<file path="src/rtl/rhs_seq_pkg.sv">
// Shared types and constants for the RHS frame sequencer: FSM states, the default
// header magic, the timestamp length and the output buffer geometry.
package rhs_seq_pkg;

   typedef enum logic [2:0] {
      ST_HUNT,
      ST_MAGIC,
      ST_TSTAMP,
      ST_SAMPLES,
      ST_TAIL
   } seq_state_e;

   localparam logic [63:0] MAGIC_DEFAULT  = 64'h8d542c8a49712f0b;
   localparam int unsigned TSTAMP_WORDS   = 2;
   localparam int unsigned OUT_FIFO_DEPTH = 4;
   localparam int unsigned SAMPLE_W       = 16;
   localparam int unsigned STREAM_W       = 3;
   localparam int unsigned CHANNEL_W      = 5;
   localparam int unsigned ENTRY_W        = SAMPLE_W + STREAM_W + CHANNEL_W + 1;

   typedef struct packed {
      logic [SAMPLE_W-1:0]  data;
      logic [STREAM_W-1:0]  stream;
      logic [CHANNEL_W-1:0] channel;
      logic                 last;
   } out_entry_t;

   // Index of the highest enabled stream; 0 when nothing is enabled.
   function automatic logic [STREAM_W-1:0] top_stream(input logic [7:0] mask);
      logic [STREAM_W-1:0] idx;
      idx = '0;
      for (int i = 0; i < 8; i++) begin
         if (mask[i]) idx = STREAM_W'(i);
      end
      return idx;
   endfunction

endpackage

</file>
<file path="src/rtl/rhs_seq_out_fifo.sv">
// Four-entry sample buffer with sticky overflow; a push into a full buffer is
// accepted when a pop frees a slot in the same cycle, otherwise it is dropped.
module rhs_seq_out_fifo
   import rhs_seq_pkg::*;
(
   input  logic               clk,
   input  logic               reset,
   input  logic               i_push,
   input  logic [ENTRY_W-1:0] i_entry,
   input  logic               i_pop,
   input  logic               i_ovf_clr,
   output logic               o_valid,
   output logic [ENTRY_W-1:0] o_entry,
   output logic               o_overflow
);

   localparam int unsigned PTR_W = $clog2(OUT_FIFO_DEPTH);
   localparam int unsigned CNT_W = PTR_W + 1;

   out_entry_t       r_mem [OUT_FIFO_DEPTH];
   logic [PTR_W-1:0] r_wr_ptr;
   logic [PTR_W-1:0] r_rd_ptr;
   logic [CNT_W-1:0] r_count;
   logic             r_overflow;

   logic w_pop;
   logic w_full;
   logic w_wr;
   logic w_drop;

   assign w_pop  = i_pop && (r_count != '0);
   assign w_full = (r_count == CNT_W'(OUT_FIFO_DEPTH));
   assign w_wr   = i_push && (!w_full || w_pop);
   assign w_drop = i_push && w_full && !w_pop;

   always_ff @(posedge clk) begin
      if (!reset) begin
         for (int i = 0; i < OUT_FIFO_DEPTH; i++) r_mem[i] <= '0;
         r_wr_ptr   <= '0;
         r_rd_ptr   <= '0;
         r_count    <= '0;
         r_overflow <= 1'b0;
      end else begin
         if (w_wr) begin
            r_mem[r_wr_ptr] <= i_entry;
            r_wr_ptr        <= r_wr_ptr + PTR_W'(1);
         end
         if (w_pop) r_rd_ptr <= r_rd_ptr + PTR_W'(1);
         case ({w_wr, w_pop})
            2'b10:   r_count <= r_count + CNT_W'(1);
            2'b01:   r_count <= r_count - CNT_W'(1);
            default: r_count <= r_count;
         endcase
         // A fresh drop outranks a clear in the same cycle.
         if (w_drop)         r_overflow <= 1'b1;
         else if (i_ovf_clr) r_overflow <= 1'b0;
      end
   end

   assign o_valid    = (r_count != '0);
   assign o_entry    = r_mem[r_rd_ptr];
   assign o_overflow = r_overflow;

endmodule

</file>
<file path="src/rtl/rhs_frame_sequencer.sv">
// Frame sequencer: hunts the 64-bit header magic, skips timestamp and tail, and
// forwards samples of enabled streams tagged with stream/channel indices.
// Optional RHS_SEQ_TIMESTAMP_OUT_EN adds a timestamp output port.
module rhs_frame_sequencer
   import rhs_seq_pkg::*;
#(
   parameter logic [63:0] MAGIC        = MAGIC_DEFAULT,
   parameter int unsigned NUM_STREAMS  = 8,
   parameter int unsigned NUM_CHANNELS = 16,
   parameter int unsigned TAIL_WORDS   = 8
)(
   input  logic                   clk,
   input  logic                   reset,
   input  logic                   in_valid,
   input  logic [15:0]            in_data,
   input  logic [NUM_STREAMS-1:0] data_stream_en,
   input  logic                   ovf_clr,
   output logic                   out_valid,
   input  logic                   out_ready,
   output logic [15:0]            out_data,
   output logic [2:0]             out_stream,
   output logic [4:0]             out_channel,
   output logic                   out_last,
   output logic                   frame_start,
   output logic                   in_sync,
`ifdef RHS_SEQ_TIMESTAMP_OUT_EN
   output logic [31:0]            timestamp,
`endif
   output logic                   overflow
);

   localparam int unsigned SAMPLE_WORDS = NUM_CHANNELS * NUM_STREAMS;
   localparam int unsigned CNT_W        = 16;

   seq_state_e             r_state, w_state_nxt;
   logic [1:0]             r_k, w_k_nxt;
   logic [CNT_W-1:0]       r_cnt, w_cnt_nxt;
   logic [NUM_STREAMS-1:0] r_mask, w_mask_nxt;
   logic                   r_in_sync, w_sync_nxt;
   logic                   r_frame_start, w_fs_nxt;
   logic                   r_push, w_push_nxt;
   out_entry_t             r_push_entry, w_entry_nxt;

   logic [15:0]          w_magic_word;
   logic [7:0]           w_mask8;
   logic [STREAM_W-1:0]  w_stream;
   logic [CHANNEL_W-1:0] w_channel;
   logic [STREAM_W-1:0]  w_last_stream;
   logic                 w_enabled;
   logic                 w_is_last;
   out_entry_t           w_head;
   logic                 w_fifo_valid;

   // Sample word i belongs to channel i/NUM_STREAMS, stream i%NUM_STREAMS.
   assign w_magic_word  = MAGIC[{r_k, 4'b0000} +: 16];
   assign w_mask8       = 8'(r_mask);
   assign w_stream      = STREAM_W'(r_cnt % CNT_W'(NUM_STREAMS));
   assign w_channel     = CHANNEL_W'(r_cnt / CNT_W'(NUM_STREAMS));
   assign w_last_stream = top_stream(w_mask8);
   assign w_enabled     = w_mask8[w_stream];
   assign w_is_last     = (w_channel == CHANNEL_W'(NUM_CHANNELS - 1)) &&
                          (w_stream == w_last_stream);

   always_ff @(posedge clk) begin
      if (!reset) begin
         r_state       <= ST_HUNT;
         r_k           <= '0;
         r_cnt         <= '0;
         r_mask        <= '0;
         r_in_sync     <= 1'b0;
         r_frame_start <= 1'b0;
         r_push        <= 1'b0;
         r_push_entry  <= '0;
      end else begin
         r_state       <= w_state_nxt;
         r_k           <= w_k_nxt;
         r_cnt         <= w_cnt_nxt;
         r_mask        <= w_mask_nxt;
         r_in_sync     <= w_sync_nxt;
         r_frame_start <= w_fs_nxt;
         r_push        <= w_push_nxt;
         r_push_entry  <= w_entry_nxt;
      end
   end

   always_comb begin
      w_state_nxt = r_state;
      w_k_nxt     = r_k;
      w_cnt_nxt   = r_cnt;
      w_mask_nxt  = r_mask;
      w_sync_nxt  = r_in_sync;
      w_fs_nxt    = 1'b0;
      w_push_nxt  = 1'b0;
      w_entry_nxt = r_push_entry;
      if (in_valid) begin
         case (r_state)
            ST_HUNT, ST_MAGIC: begin
               if (in_data == w_magic_word) begin
                  if (r_k == 2'd3) begin
                     w_fs_nxt    = 1'b1;
                     w_sync_nxt  = 1'b1;
                     w_mask_nxt  = data_stream_en;
                     w_state_nxt = ST_TSTAMP;
                     w_k_nxt     = 2'd0;
                     w_cnt_nxt   = '0;
                  end else begin
                     w_k_nxt = r_k + 2'd1;
                  end
               end else begin
                  // Mismatch: a word equal to the first magic word restarts at k=1.
                  w_state_nxt = ST_HUNT;
                  w_sync_nxt  = 1'b0;
                  w_k_nxt     = (in_data == MAGIC[15:0]) ? 2'd1 : 2'd0;
               end
            end
            ST_TSTAMP: begin
               if (r_cnt == CNT_W'(TSTAMP_WORDS - 1)) begin
                  w_state_nxt = ST_SAMPLES;
                  w_cnt_nxt   = '0;
               end else begin
                  w_cnt_nxt = r_cnt + CNT_W'(1);
               end
            end
            ST_SAMPLES: begin
               w_push_nxt  = w_enabled;
               w_entry_nxt = '{data: in_data, stream: w_stream,
                               channel: w_channel, last: w_is_last};
               if (r_cnt == CNT_W'(SAMPLE_WORDS - 1)) begin
                  w_state_nxt = (TAIL_WORDS == 0) ? ST_MAGIC : ST_TAIL;
                  w_k_nxt     = 2'd0;
                  w_cnt_nxt   = '0;
               end else begin
                  w_cnt_nxt = r_cnt + CNT_W'(1);
               end
            end
            ST_TAIL: begin
               if (r_cnt == CNT_W'(TAIL_WORDS - 1)) begin
                  w_state_nxt = ST_MAGIC;
                  w_k_nxt     = 2'd0;
                  w_cnt_nxt   = '0;
               end else begin
                  w_cnt_nxt = r_cnt + CNT_W'(1);
               end
            end
            default: begin
               w_state_nxt = ST_HUNT;
               w_k_nxt     = 2'd0;
            end
         endcase
      end
   end

`ifdef RHS_SEQ_TIMESTAMP_OUT_EN
   logic [15:0] r_ts_lo;
   logic [31:0] r_timestamp;

   // Low word is staged so the visible timestamp changes only once per frame.
   always_ff @(posedge clk) begin
      if (!reset) begin
         r_ts_lo     <= '0;
         r_timestamp <= '0;
      end else if (in_valid && (r_state == ST_TSTAMP)) begin
         if (r_cnt == '0) r_ts_lo     <= in_data;
         else             r_timestamp <= {in_data, r_ts_lo};
      end
   end

   assign timestamp = r_timestamp;
`endif

   rhs_seq_out_fifo u_out_fifo (
      .clk        (clk),
      .reset      (reset),
      .i_push     (r_push),
      .i_entry    (r_push_entry),
      .i_pop      (out_ready),
      .i_ovf_clr  (ovf_clr),
      .o_valid    (w_fifo_valid),
      .o_entry    (w_head),
      .o_overflow (overflow)
   );

   assign out_valid   = w_fifo_valid;
   assign out_data    = w_head.data;
   assign out_stream  = w_head.stream;
   assign out_channel = w_head.channel;
   assign out_last    = w_head.last;
   assign frame_start = r_frame_start;
   assign in_sync     = r_in_sync;

endmodule

</file>
<file path="config.mk">
export PLATFORM = ihp-sg13g2
export DESIGN_NAME = rhs_frame_sequencer
export DESIGN_NICKNAME = d
export VERILOG_FILES = /design/src/rtl/rhs_seq_pkg.sv /design/src/rtl/rhs_seq_out_fifo.sv /design/src/rtl/rhs_frame_sequencer.sv
export SDC_FILE = /design/constraint.sdc
export NUM_CORES = 1
export LEC_CHECK = 0
export ABC_AREA = 0
export BUFFER_PORTS_ARGS = -buffer_cell sg13g2_buf_2
export CAP_MARGIN = 5
export CORE_MARGIN = 20
export CORE_UTILIZATION = 40
export DETAILED_ROUTE_END_ITERATION = 12
export GPL_TIMING_DRIVEN = 0
export SLEW_MARGIN = 20
export SYNTH_ARGS = -nofsm -noshare
export SYNTH_HDL_FRONTEND = slang
export SYNTH_SLANG_ARGS = --single-unit
</file>
<file path="constraint.sdc">
create_clock -name clk -period 3 [get_ports clk]
set_clock_uncertainty 0.15 [all_clocks]
set_input_delay 0.6 -clock clk [delete_from_list [all_inputs] [get_ports clk]]
set_output_delay 0.6 -clock clk [all_outputs]
set_load 0.01 [all_outputs]
</file>
# Yosys cells after proc, flatten, opt, wreduce, memory -nomap -nowiden
# Memories as Yosys holds them, arrays and structs flattened. A register that Yosys moved wholly into a read port is not among the register bits.
# Index checks and enable logic that the tools add are counted.
classes:
  eq_ne: 22
  n_shift: 1
  magnitude_cmp: 1
  bitwise_logic: 1
  reduce_logical: 23
  addsub: 6
  muxes: 42
ops:
  columns: ["cell", "count"]
  rows:
  - ["16-bit two-way mux", 5]
  - ["16-bit case mux with 4 select lines", 1]
  - ["64-bit by 7-bit indexed part select with 16-bit output (first input constant)", 1]
  - ["3-bit two-way mux", 11]
  - ["25-bit two-way mux", 1]
  - ["25-bit OR reduction", 1]
  - ["16-bit by 1-bit adder with 16-bit output (second input constant)", 1]
  - ["16-bit by 1-bit == test with 1-bit output (second input constant)", 1]
  - ["16-bit by 14-bit == test with 1-bit output (second input constant)", 1]
  - ["16-bit == test", 1]
  - ["16-bit by 3-bit == test with 1-bit output (second input constant)", 1]
  - ["16-bit by 7-bit == test with 1-bit output (second input constant)", 1]
  - ["4-bit AND reduction", 4]
  - ["2-bit two-way mux", 7]
  - ["1-bit two-way mux", 13]
  - ["3-bit case mux with 4 select lines", 1]
  - ["2-bit != test (second input constant)", 5]
  - ["2-bit case mux with 4 select lines", 1]
  - ["2-bit by 1-bit adder with 2-bit output (second input constant)", 3]
  - ["3-bit by 2-bit == test with 1-bit output (second input constant)", 2]
  - ["3-bit == test (second input constant)", 2]
  - ["3-bit case mux with 2 select lines", 1]
  - ["3-bit AND reduction", 2]
  - ["5-bit by 4-bit == test with 1-bit output (second input constant)", 1]
  - ["21 further kinds", 28]
word_totals:
  in_bits: 29
  elab_cells: 112
  regBits: 65
  mem_count: 1
  out_inout_bits: 29
  ram_bits: 100
mem_list:
  columns: ["name", "words", "width", "rd", "rd_ports_with_merged_regs", "wr", "line", "source"]
  rows:
  - ["u_out_fifo.r_mem", 4, 25, 1, 1, 4, "rhs_seq_out_fifo.sv:20", "out_entry_t r_mem [OUT_FIFO_DEPTH];"]

# Depth between registers and ports, before layout
# Gate-level depths: netlist of the first run.
depth:
  depth_word: 9
  depth_mapped: 11
  ltp_nobuf: 7

# Hierarchy
# Synthesis of the first run repeated with hierarchy kept, for this count alone.
unflattened:
  hier_cells: 885
  area_unflattened_um2: 15826.9
by_module_without_submodules:
  columns: ["mod", "seq_area_each_um2", "area_each_um2", "cells_each", "instances"]
  rows:
  - ["rhs_seq_out_fifo", 5388.8, 10126.1, 512, 1]
  - ["rhs_frame_sequencer", 2792.4, 5700.7, 373, 1]

# Least setup slack after synthesis of the first run
# No wires, ideal clock.
synth_timing:
  kind: "input port to flip-flop"
  start: "input in_data[10]"
  end: "register r_cnt[15]"
  arrival_time_ps: 1743
  cell_stages: 8
  n_path_buf: 1
  setup_slack_ps: 985
  required_ps: 2728
  setup_time_ps: 122
  cell_sequence: "nor2b_1 -> nand3_1 -> a221oi_1 -> and4_1 -> buf_1 -> nor2_2 -> nor4_1 -> mux2_1"
synth_via:
  elab_chain_cells: 3
synth_rtl:
  columns: ["element", "line", "source"]
  rows:
  - ["from (decl)", "rhs_frame_sequencer.sv:15", "input logic [15:0] in_data,"]
  - ["16-bit == test", "rhs_frame_sequencer.sv:98", "if (in_data == w_magic_word) begin"]
  - ["2-bit != test (no source line)", null, null]
  - ["4-bit AND reduction (no source line)", null, null]
  - ["to (signal assigned)", "rhs_frame_sequencer.sv:77", "r_cnt <= w_cnt_nxt;"]
  - ["to (decl)", "rhs_frame_sequencer.sv:37", "logic [CNT_W-1:0] r_cnt, w_cnt_nxt;"]
# No other way between the ends.
# A chain may end at the register's enable or synchronous reset.

# Worst setup path after layout of the first run
layout_timing:
  start: "register r_k[1]"
  end: "register r_cnt[13]"
layout_via:
  elab_chain_cells: 4
  elab_cells_between_ends: 6
  cone_classes: "eq/ne: 4; shift: 1; reduce/logical: 1"
layout_rtl:
  columns: ["element", "line", "source"]
  rows:
  - ["from (decl)", "rhs_frame_sequencer.sv:36", "logic [1:0] r_k, w_k_nxt;"]
  - ["from (signal assigned)", "rhs_frame_sequencer.sv:76", "r_k <= w_k_nxt;"]
  - ["64-bit by 7-bit indexed part select with 16-bit output", "rhs_frame_sequencer.sv:55", "assign w_magic_word = MAGIC[{r_k, 4'b0000} +: 16];"]
  - ["16-bit == test", "rhs_frame_sequencer.sv:98", null]
  - ["2-bit != test (no source line)", null, null]
  - ["4-bit AND reduction (no source line) (*)", null, null]
# Mark *: on every way between the ends. The rest lies on a longest branch, timed or not.

==> metrics.yaml, run 1 <==
sta:
  maxSlewViolCount: 0
  drv_fanout: 1
  rsz0062_at_grt: "no"
  timing.final.crit_share_pct: 89.8
  hold_viol: 0
  period_needed_ps: 2690
  slew-limit-headroom_pct: 78.9
  max_clock_freq_mhz: 371
  setup_viol: 0
  worst_pin_slew_ps: 528
  tns_ps: 0
layout:
  fin_cells: 1264
  antennaDiodeCount: 0
  drive_gt1_share_pct: 9.41
  areaGrowthSynthToFinish_pct: 23.5
  fin_nets: 1288
  fin_util_pct: 50.7
detailed_routing:
  dr.pass1.iters: 4
  top_layer: "Metal4"
  wl_metal3_mm: 14.5
  drt_drc_violations_left: 0
  wl_metal2_mm: 18.0
  vias_per_cell: 5.78
  ant_nets: 0
  routed_wl_mm: 33.6
  routedWlPerCell_um: 26.6
  drt-initial-drc-count: 383
  vias: 7308
  wl_metal4_mm: 1.09
synth:
  syn-instance-count: 930
  synth-seq-cells: 167
  synth.distinct_cells: 34
  synth_area_per_cell_um2: 16.7
  yosys_warnings: 1
  synth-seq-area-share_pct: 52.6
  syn-cell-area_mm2: 0.0156
global_route:
  grt_max_degree: 17
  grt_pass1_wl_mm: 51.8
  antenna_found_initial: 0
  first_global_vias: 7426
  grt_overflow_total: 0
  grt_use_total_pct: 8.07
clock_tree:
  cts.sinks: 167
  clkTransAtPathRegs_ps: 30
  postCtsHoldBufs: 0
  clk_latency_ps: 370
  cts_root_buffer: "buf_8"
  cts_setup_buffers: 0
  cts_tree: "done"
  cts_resized: 0
  htree_levels: 5
  numCtsBuffers: 49
  cts.path.max_buffers: 3
placement:
  portBuffers: 55
  dp_hpwl_mm: 26.0
  gp_congestion: 0.489
  dpl.cell_count: 1208
setup_path:
  critPathLaunch: "r_k[1]"
  worstPathMaxFanout: 8
  reg2reg_from: "r_k[1]"
  worst_ep_required_time_ps: 3100
  worst-setup-path-type: "reg -> reg"
  worst_ep_arrival_time_ps: 2790
  worst_setup_path_start_kind: "flop"
  end_kind: "flop"
power:
  swShare_pct: 15.1
  intPower_mw: 4.64
  seq_power_share_pct: 55.2
  p_per_area_mw_per_mm2: 285
  switchingPower_mw: 0.829
  irDropWorstVdd_uv: 5780
  p_clk_share_pct: 42.5
  power.leakage_nw: 1260
  combPwrFrac_pct: 2.2
floorplan:
  core-area_mm2: 0.0379
  dieArea_mm2: 0.0563
  fp.dieH_um: 237
  n_tap_cell: 0
  chipWidth_um: 237
  start_util_pct: 41.0
  num_rows: 51
  io_pins: 58
job:
  maxCapViolations: 0
hold_path:
  min-delay-start: "u_out_fifo.r_mem[1][16]"
  hold_path.class: "reg -> reg"
run_status:
  violations: "fanout limit"
  status: "finished with violations"
Yosys cell counts, drive strengths merged:
| cell | instances | area (um^2) |
|---|---|---|
| nand2 | 188 | 1360 |
| tiehi | 1 | 7.26 |
| a22oi | 4 | 43.4 |
| or3 | 6 | 76.2 |
| nand4 | 15 | 163 |
| nand3b | 2 | 25.4 |
| o21ai | 90 | 816 |
| and4 | 2 | 29.0 |
| nor3 | 14 | 127 |
| and3 | 2 | 25.4 |
| dfrbpq | 167 | 8180 |
| buf | 82 | 709 |
| xor2 | 5 | 72.6 |
| a21o | 3 | 38.1 |
| a21oi | 106 | 967 |
| nor2b | 11 | 99.8 |
| or4 | 2 | 29.0 |
| nand2b | 34 | 314 |
| mux2 | 8 | 145 |
| or2 | 1 | 9.07 |
| a221oi | 5 | 72.6 |
| mux4 | 27 | 1030 |
| nand3 | 44 | 399 |
| xnor2 | 5 | 72.6 |
| inv | 47 | 256 |
| nor4 | 8 | 87.1 |
| nor2 | 46 | 356 |
| and2 | 5 | 45.4 |
logic make-up (layout without fill, tap and decap cells):
| family | Yosys count | in the layout | synth area share (%) |
|---|---|---|---|
| AOI/OAI and AO/OA | 208 | 208 | 12.5 |
| muxes | 35 | 35 | 7.54 |
| DFF | 167 | 167 | 52.6 |
| and+or+nand+nor | 380 | 380 | 20.2 |
| other | 1 | 167 | 0.0466 |
| buffers and inverters | 129 | 297 | 6.20 |
| xor gates and xnor gates | 10 | 10 | 0.933 |
layout make-up:
type | count | area, um^2
Buffer | 82 | 709
Inverter | 47 | 256
Clock inverter | 7 | 38.1
Clock buffer | 49 | 1500
Fill cell | 2182 | 18700
Multi-Input combinational cell | 633 | 6410
Tie cell | 167 | 1210
Timing Repair Buffer | 112 | 913
Sequential cell | 167 | 8180
final timing paths:
kind / to / depth (start not counted) / slack, ps
setup / recovery: r_cnt[13] / 13 / 310
hold / removal: u_out_fifo.r_mem[1][16] / 2 / 140
setup reg to reg: r_cnt[13] / 13 / 310
hold reg to reg: u_out_fifo.r_mem[1][16] / 2 / 140
layer usage:
metal	up-vias	GRT usage [%]
Metal1	3820	-
Metal2	3303	20.2
Metal3	185	12.7
Metal4	0	0.117
Metal5	-	0
stage by stage:
step                power [mW]  area (um^2)  worst slack (ps)  hold WS [ps]
global route              5.61        19200               108           151
global placement          3.16        17300               580           128
CTS                       5.48        19200               298           140
finish                    5.47        19200               306           141
detailed placement        3.17        17700              72.1           133
floorplan                 3.12        16800               985           116
cells in the final DEF (no fill, tap or decap), types with 6 or more instances in the layout:
cell and n:
buf_8 35, nor3_1 14, nand2_1 188, inv_1 54, nand4_1 15, or3_1 6
nand2b_1 33, buf_1 132, dfrbpq_1 167, a21oi_1 105, nand3_1 44, o21ai_1 90
nor2b_1 11, buf_16 18, nor2_1 40, nor4_1 8, tiehi 167, nor2_2 6
mux2_1 8, mux4_1 27, buf_2 58
flip-flops by register name (all words and copies together), names as in the netlist, 2 cells and up, named ones only:
name                 cells
r_k                      2
u_out_fifo.r_rd_ptr      2
u_out_fifo.r_count       3
r_state                  3
r_mask                   8
u_out_fifo.r_wr_ptr      2
u_out_fifo.r_mem       100
r_cnt                   16
r_push_entry            25
worst max-delay path: stages (launching register included):
cell,delay [ps]
dfrbpq_1,210
buf_16,90
buf_1,150
nand2b_2,140
nand3_1,90
a221oi_1,280
nand4_1,380
o21ai_1,260
buf_8,130
buf_1,200
buf_16,130
buf_1,190
nor2_2,60
mux2_1,120
power groups by stage:
stage | logic [mW] | registers (mW) | clock network, mW
2_1_floorplan | 0.0716 | 3.05 | 0
3_3_place_gp | 0.111 | 3.05 | 0
3_5_place_dp | 0.118 | 3.05 | 0
4_1_cts | 0.119 | 3.02 | 2.34
5_1_grt | 0.138 | 3.02 | 2.45
6_report | 0.123 | 3.02 | 2.33
Note: power is estimated with default switching activity, not from simulation.
==> run 2: changes to the inputs <==
--- a/config.mk
+++ b/config.mk
@@ -9,7 +9,7 @@
 export BUFFER_PORTS_ARGS = -buffer_cell sg13g2_buf_2
 export CAP_MARGIN = 5
 export CORE_MARGIN = 20
-export CORE_UTILIZATION = 40
+export CORE_UTILIZATION = 25
 export DETAILED_ROUTE_END_ITERATION = 12
 export GPL_TIMING_DRIVEN = 0
 export SLEW_MARGIN = 20
==> run 2 against run 1 <==
Compared with the run above:
- the flow still finishes with violations (fanout limit)
- critical path depth down 8
- register-to-register slack better by 60 ps
- non-clock buffer count unchanged
- critical endpoint is now out_data[14]
- clock power about the same
- worst hold slack worse by 3.1 ps
- highest routed layer is now Metal5
- wire length up 5.8%
- sequential cell count unchanged
==> metrics.yaml, run 2 (synthesized netlist as in run 1, its figures left out) <==
clock_tree:
  postCtsHoldBufs: 0
  numCtsBuffers: 49
  cts.sinks: 167
  cts_setup_buffers: 0
  htree_levels: 5
  cts_resized: 0
  cts.path.max_buffers: 3
  clk_latency_ps: 380
  cts_root_buffer: "buf_8"
  clkTransAtPathRegs_ps: 30
  cts_tree: "done"
layout:
  seq_area_mm2: 0.00818
  largest-register: "u_out_fifo.r_mem"
  most-common-layout-cells: "188 x nand2_1, 167 x dfrbpq_1, 167 x tiehi, 132 x buf_1, 105 x a21oi_1"
  multi_input_area_mm2: 0.00641
  areaGrowthSynthToFinish_pct: 23.5
  drive_gt1_share_pct: 9.41
  layout_commonest_cell: "nand2_1"
  top_regs: "u_out_fifo.r_mem (100), r_push_entry (25), r_cnt (16)"
  fin_cells: 1264
  antennaDiodeCount: 0
  largest_reg_flops: 100
  fin_nets: 1288
  n_fill_cell: 4023
sta:
  hold_viol: 0
  max_clock_freq_mhz: 370
  timing.final.crit_share_pct: 90.1
  maxSlewViolCount: 0
  drv_fanout: 1
  tns_ps: 0
  slew-limit-headroom_pct: 81.0
  period_needed_ps: 2700
  worst_pin_slew_ps: 477
  setup_viol: 0
  rsz0062_at_grt: "no"
power:
  switchingPower_mw: 0.854
  p_per_area_mw_per_mm2: 286
  seq_power_share_pct: 54.9
  power.leakage_nw: 2710
  swShare_pct: 15.5
  combPwrFrac_pct: 2.3
  irDropWorstVdd_uv: 13000
  p_clk_share_pct: 42.8
  intPower_mw: 4.64
  finalPower_mw: 5.50
detailed_routing:
  drt-initial-drc-count: 424
  drt_drc_violations_left: 0
  routedWlPerCell_um: 28.2
  vias: 7301
  ant_nets: 0
  dr.pass1.iters: 4
  routed_wl_mm: 35.6
  vias_per_cell: 5.78
setup_path:
  reg2reg_slack_ps: 370
  worst_setup_path_start_kind: "flop"
  critical-path-top-delay-family: "buffers and inverters"
  worstPathMaxFanout: 8
  critical_path_depth: 5
  slowest_delay_ps: 400
  critical_path_buf_inv_count: 4
  crit_path_top_delay_cell: "buf_1"
  rr_worst_depth: 13
  reg2reg_from: "r_k[1]"
  crit_chain: "buf_1, buf_1, buf_1, mux4_1, buf_2"
  crit_top_cell: "buf_1"
  r2r-end: "r_cnt[13]"
  crit_end: "out_data[14]"
  end_kind: "output port"
  worst-setup-path-type: "reg -> out"
  worst_ep_required_time_ps: 2250
  worst_ep_arrival_time_ps: 1950
floorplan:
  io_pins: 58
  fp.dieH_um: 289
  chipWidth_um: 289
  core-area_mm2: 0.0612
  num_rows: 65
  n_tap_cell: 0
  start_util_pct: 25.4
  dieArea_mm2: 0.0838
placement:
  dpl.cell_count: 1208
  gp_congestion: 0.478
  portBuffers: 55
  dp_hpwl_mm: 27.9
global_route:
  first_global_vias: 7637
  grt_use_total_pct: 5.60
  grt_overflow_total: 0
  grt_max_degree: 17
  antenna_found_initial: 0
  grt_pass1_wl_mm: 54.1
job:
  maxCapViolations: 0
run_status:
  status: "finished with violations"
  violations: "fanout limit"
hold_path:
  hold_path.class: "reg -> reg"
run 2: cell counts in the layout (fill, tap and decap cells not counted):
No cell type changed its count.
run 2: power groups by stage:
stage | clock network, mW | logic (mW) | registers, mW
floorplan | 0 | 0.0716 | 3.05
global placement | 0 | 0.111 | 3.05
detailed placement | 0 | 0.120 | 3.05
CTS | 2.37 | 0.120 | 3.02
global route | 2.46 | 0.140 | 3.02
finish | 2.35 | 0.124 | 3.02
run 2: how the worst min path moves through the flow:
stage                                 start                 endpoint  slack [ps]  cells past startpoint
global route         u_out_fifo.r_mem[1][9]   u_out_fifo.r_mem[1][9]         150                      2
floorplan            u_out_fifo.r_mem[1][0]   u_out_fifo.r_mem[1][0]         120                      2
CTS                 u_out_fifo.r_mem[1][19]  u_out_fifo.r_mem[1][19]         140                      2
global placement     u_out_fifo.r_mem[1][9]   u_out_fifo.r_mem[1][9]         130                      2
detailed placement  u_out_fifo.r_mem[1][19]  u_out_fifo.r_mem[1][19]         130                      2
finish              u_out_fifo.r_mem[1][10]  u_out_fifo.r_mem[1][10]         140                      2
run 2: cell type report:
| cell class | count | share of cell area, % |
|---|---|---|
| inverters | 47 | 1.33 |
| repair buffers | 112 | 4.75 |
| clock inverters | 7 | 0.198 |
| flip-flops and latches | 167 | 42.6 |
| multi-input cells | 633 | 33.3 |
| clock buffers | 49 | 7.83 |
| plain buffers | 82 | 3.69 |
| tie cells | 167 | 6.31 |
run 2: tightest hold or removal path: stages, from the launching register on:
cell	delay, ps
dfrbpq_1	180
nand3_1	40
o21ai_1	40
run 2: per-layer routing:
metal	vias up	wire length (um)	track usage, %
Metal3	155	16000	9.19
Metal2	3314	18600	13.4
Metal4	2	997	0.275
Metal5	-	5	0
Metal1	3830	-	-
run 2: per-stage QoR:
| step | hold slack [ps] | setup slack (ps) | util [%] | instance area, um^2 |
|---|---|---|---|---|
| finish | 138 | 296 | 31.4 | 19200 |
| global route | 150 | 188 | 31.4 | 19200 |
| CTS | 140 | 252 | 31.4 | 19200 |
| detailed placement | 133 | 197 | 28.9 | 17700 |
| global placement | 128 | 616 | 28.2 | 17300 |
| floorplan | 116 | 985 | - | 16800 |
==> run 3: changes to the inputs <==
--- a/config.mk
+++ b/config.mk
@@ -9,9 +9,10 @@
 export BUFFER_PORTS_ARGS = -buffer_cell sg13g2_buf_2
 export CAP_MARGIN = 5
 export CORE_MARGIN = 20
-export CORE_UTILIZATION = 25
+export CORE_UTILIZATION = 50
 export DETAILED_ROUTE_END_ITERATION = 12
 export GPL_TIMING_DRIVEN = 0
+export PLACE_DENSITY = 0.7
 export SLEW_MARGIN = 20
 export SYNTH_ARGS = -nofsm -noshare
 export SYNTH_HDL_FRONTEND = slang
==> run 3 against run 2 <==
Compared with the run above:
- the flow still finishes with violations (fanout limit)
- utilization increased by 33 points
- sequential share of layout area unchanged
- critical path depth increased by 8
- die area decreased by 44%
- largest power group unchanged
- sequential power about the same
- critical path type is now reg -> reg
- first-iteration DRC count increased by 1.9%
- clock power decreased by 2%
- total power decreased by 0.70%
- global-route usage increased by 3.8 points
- final cell count unchanged
==> metrics.yaml, run 3 (synthesized netlist as in run 1, its figures left out) <==
clock_tree:
  postCtsHoldBufs: 0
  clkTransAtPathRegs_ps: 30
  cts.path.max_buffers: 3
  numCtsBuffers: 49
  cts.sinks: 167
  cts_resized: 0
  htree_levels: 5
  cts_setup_buffers: 0
  cts_tree: "done"
  cts_root_buffer: "buf_8"
  clk_latency_ps: 370
sta:
  maxSlewViolCount: 0
  drv_fanout: 1
  hold_viol: 0
  worst_pin_slew_ps: 485
  tns_ps: 0
  period_needed_ps: 2680
  slew-limit-headroom_pct: 80.6
  timing.final.crit_share_pct: 89.3
  max_clock_freq_mhz: 373
  setup_viol: 0
  rsz0062_at_grt: "no"
setup_path:
  end_kind: "flop"
  slowest_delay_ps: 350
  worst_ep_required_time_ps: 3100
  worstPathMaxFanout: 8
  crit_path_top_delay_cell: "nand4_1"
  crit_top_cell: "buf_1"
  worst_setup_path_start_kind: "flop"
  worst_ep_arrival_time_ps: 2780
  crit_chain: "buf_16, buf_1, nand2b_2, nand3_1, a221oi_1, nand4_1, o21ai_1, buf_8, buf_1, buf_16, buf_1, nor2_2, mux2_1"
  critical-path-top-delay-family: "buffers and inverters"
  critical_path_buf_inv_count: 6
  worst-setup-path-type: "reg -> reg"
detailed_routing:
  routedWlPerCell_um: 26.3
  ant_nets: 0
  drt_drc_violations_left: 0
  vias: 7408
  dr.pass1.iters: 4
  vias_per_cell: 5.86
  drt-initial-drc-count: 432
  routed_wl_mm: 33.3
placement:
  post_dp_cell_area_mm2: 0.0177
  portBuffers: 55
  gp_congestion: 0.501
  dp_hpwl_mm: 25.5
run_status:
  violations: "fanout limit"
  status: "finished with violations"
power:
  finalPower_mw: 5.46
  irDropWorstVdd_uv: 10400
  p_per_area_mw_per_mm2: 284
  power.leakage_nw: 769
layout:
  top_regs: "u_out_fifo.r_mem (100), r_push_entry (25), r_cnt (16)"
  antennaDiodeCount: 0
  largest_reg_flops: 100
  drive_gt1_share_pct: 9.41
  most-common-layout-cells: "188 x nand2_1, 167 x dfrbpq_1, 167 x tiehi, 132 x buf_1, 105 x a21oi_1"
  fin_area_mm2: 0.0192
  largest-register: "u_out_fifo.r_mem"
  areaGrowthSynthToFinish_pct: 23.5
  layout_commonest_cell: "nand2_1"
  fin_nets: 1288
global_route:
  grt_pass1_wl_mm: 51.6
  grt_use_total_pct: 9.44
  grt_overflow_total: 0
  first_global_vias: 7585
  grt_max_degree: 17
  antenna_found_initial: 0
job:
  maxCapViolations: 0
floorplan:
  io_pins: 58
  fp.dieH_um: 216
  chipWidth_um: 216
  num_rows: 45
  start_util_pct: 51.9
  core-area_mm2: 0.0300
  dieArea_mm2: 0.0468
  n_tap_cell: 0
hold_path:
  hold_path.class: "reg -> reg"
[run 3: cell counts in the layout (fill, tap and decap cells not counted)]
Identical to the previous run, type by type.
[run 3: final cells by class]
class	count	area [um^2]
clock buffer	49	1500
multi-input combinational	633	6410
timing repair buffer	112	913
tie	167	1210
sequential	167	8180
clock inverter	7	38.1
buffer	82	709
fill	1521	10700
inverter	47	256
[run 3: stage by stage]
| stage | instances | utilization [%] | setup WS [ps] | hold slack (ps) |
|---|---|---|---|---|
| 6_report | 1264 | 64.1 | 321 | 138 |
| 5_1_grt | 1264 | 64.1 | 142 | 152 |
| 4_1_cts | 1264 | 64.1 | 321 | 140 |
| 3_5_place_dp | 1208 | 59.0 | 107 | 133 |
| 3_3_place_gp | 1151 | 57.6 | 581 | 127 |
| 2_1_floorplan | 1096 | - | 985 | 116 |
[run 3: routing by layer]
layer	vias to the layer above	wire, um	global-route usage [%]
Metal1	3835	-	-
Metal2	3381	17700	23.9
Metal3	192	14400	14.7
Metal4	0	1270	0.196
Metal5	-	0	0
[run 3: path summary, 6_finish.rpt]
path / from / end / slack (ps) / cells past startpoint
setup reg to reg: r_k[1] / r_cnt[14] / 320 / 13
hold / removal: u_out_fifo.r_mem[1][13] / u_out_fifo.r_mem[1][13] / 140 / 2
hold reg to reg: u_out_fifo.r_mem[1][13] / u_out_fifo.r_mem[1][13] / 140 / 2
setup / recovery: r_k[1] / r_cnt[14] / 320 / 13
[run 3: worst min-delay path, cell delays in order, from the launching register on]
cell      delay, ps
dfrbpq_1        170
nand3_1          40
o21ai_1          40
[run 3: power breakdown]
| part | switching (mW) | internal, mW |
|---|---|---|
| Combinational | 0.0885 | 0.0351 |
| Sequential | 0.00226 | 3.02 |
| Clock | 0.727 | 1.59 |
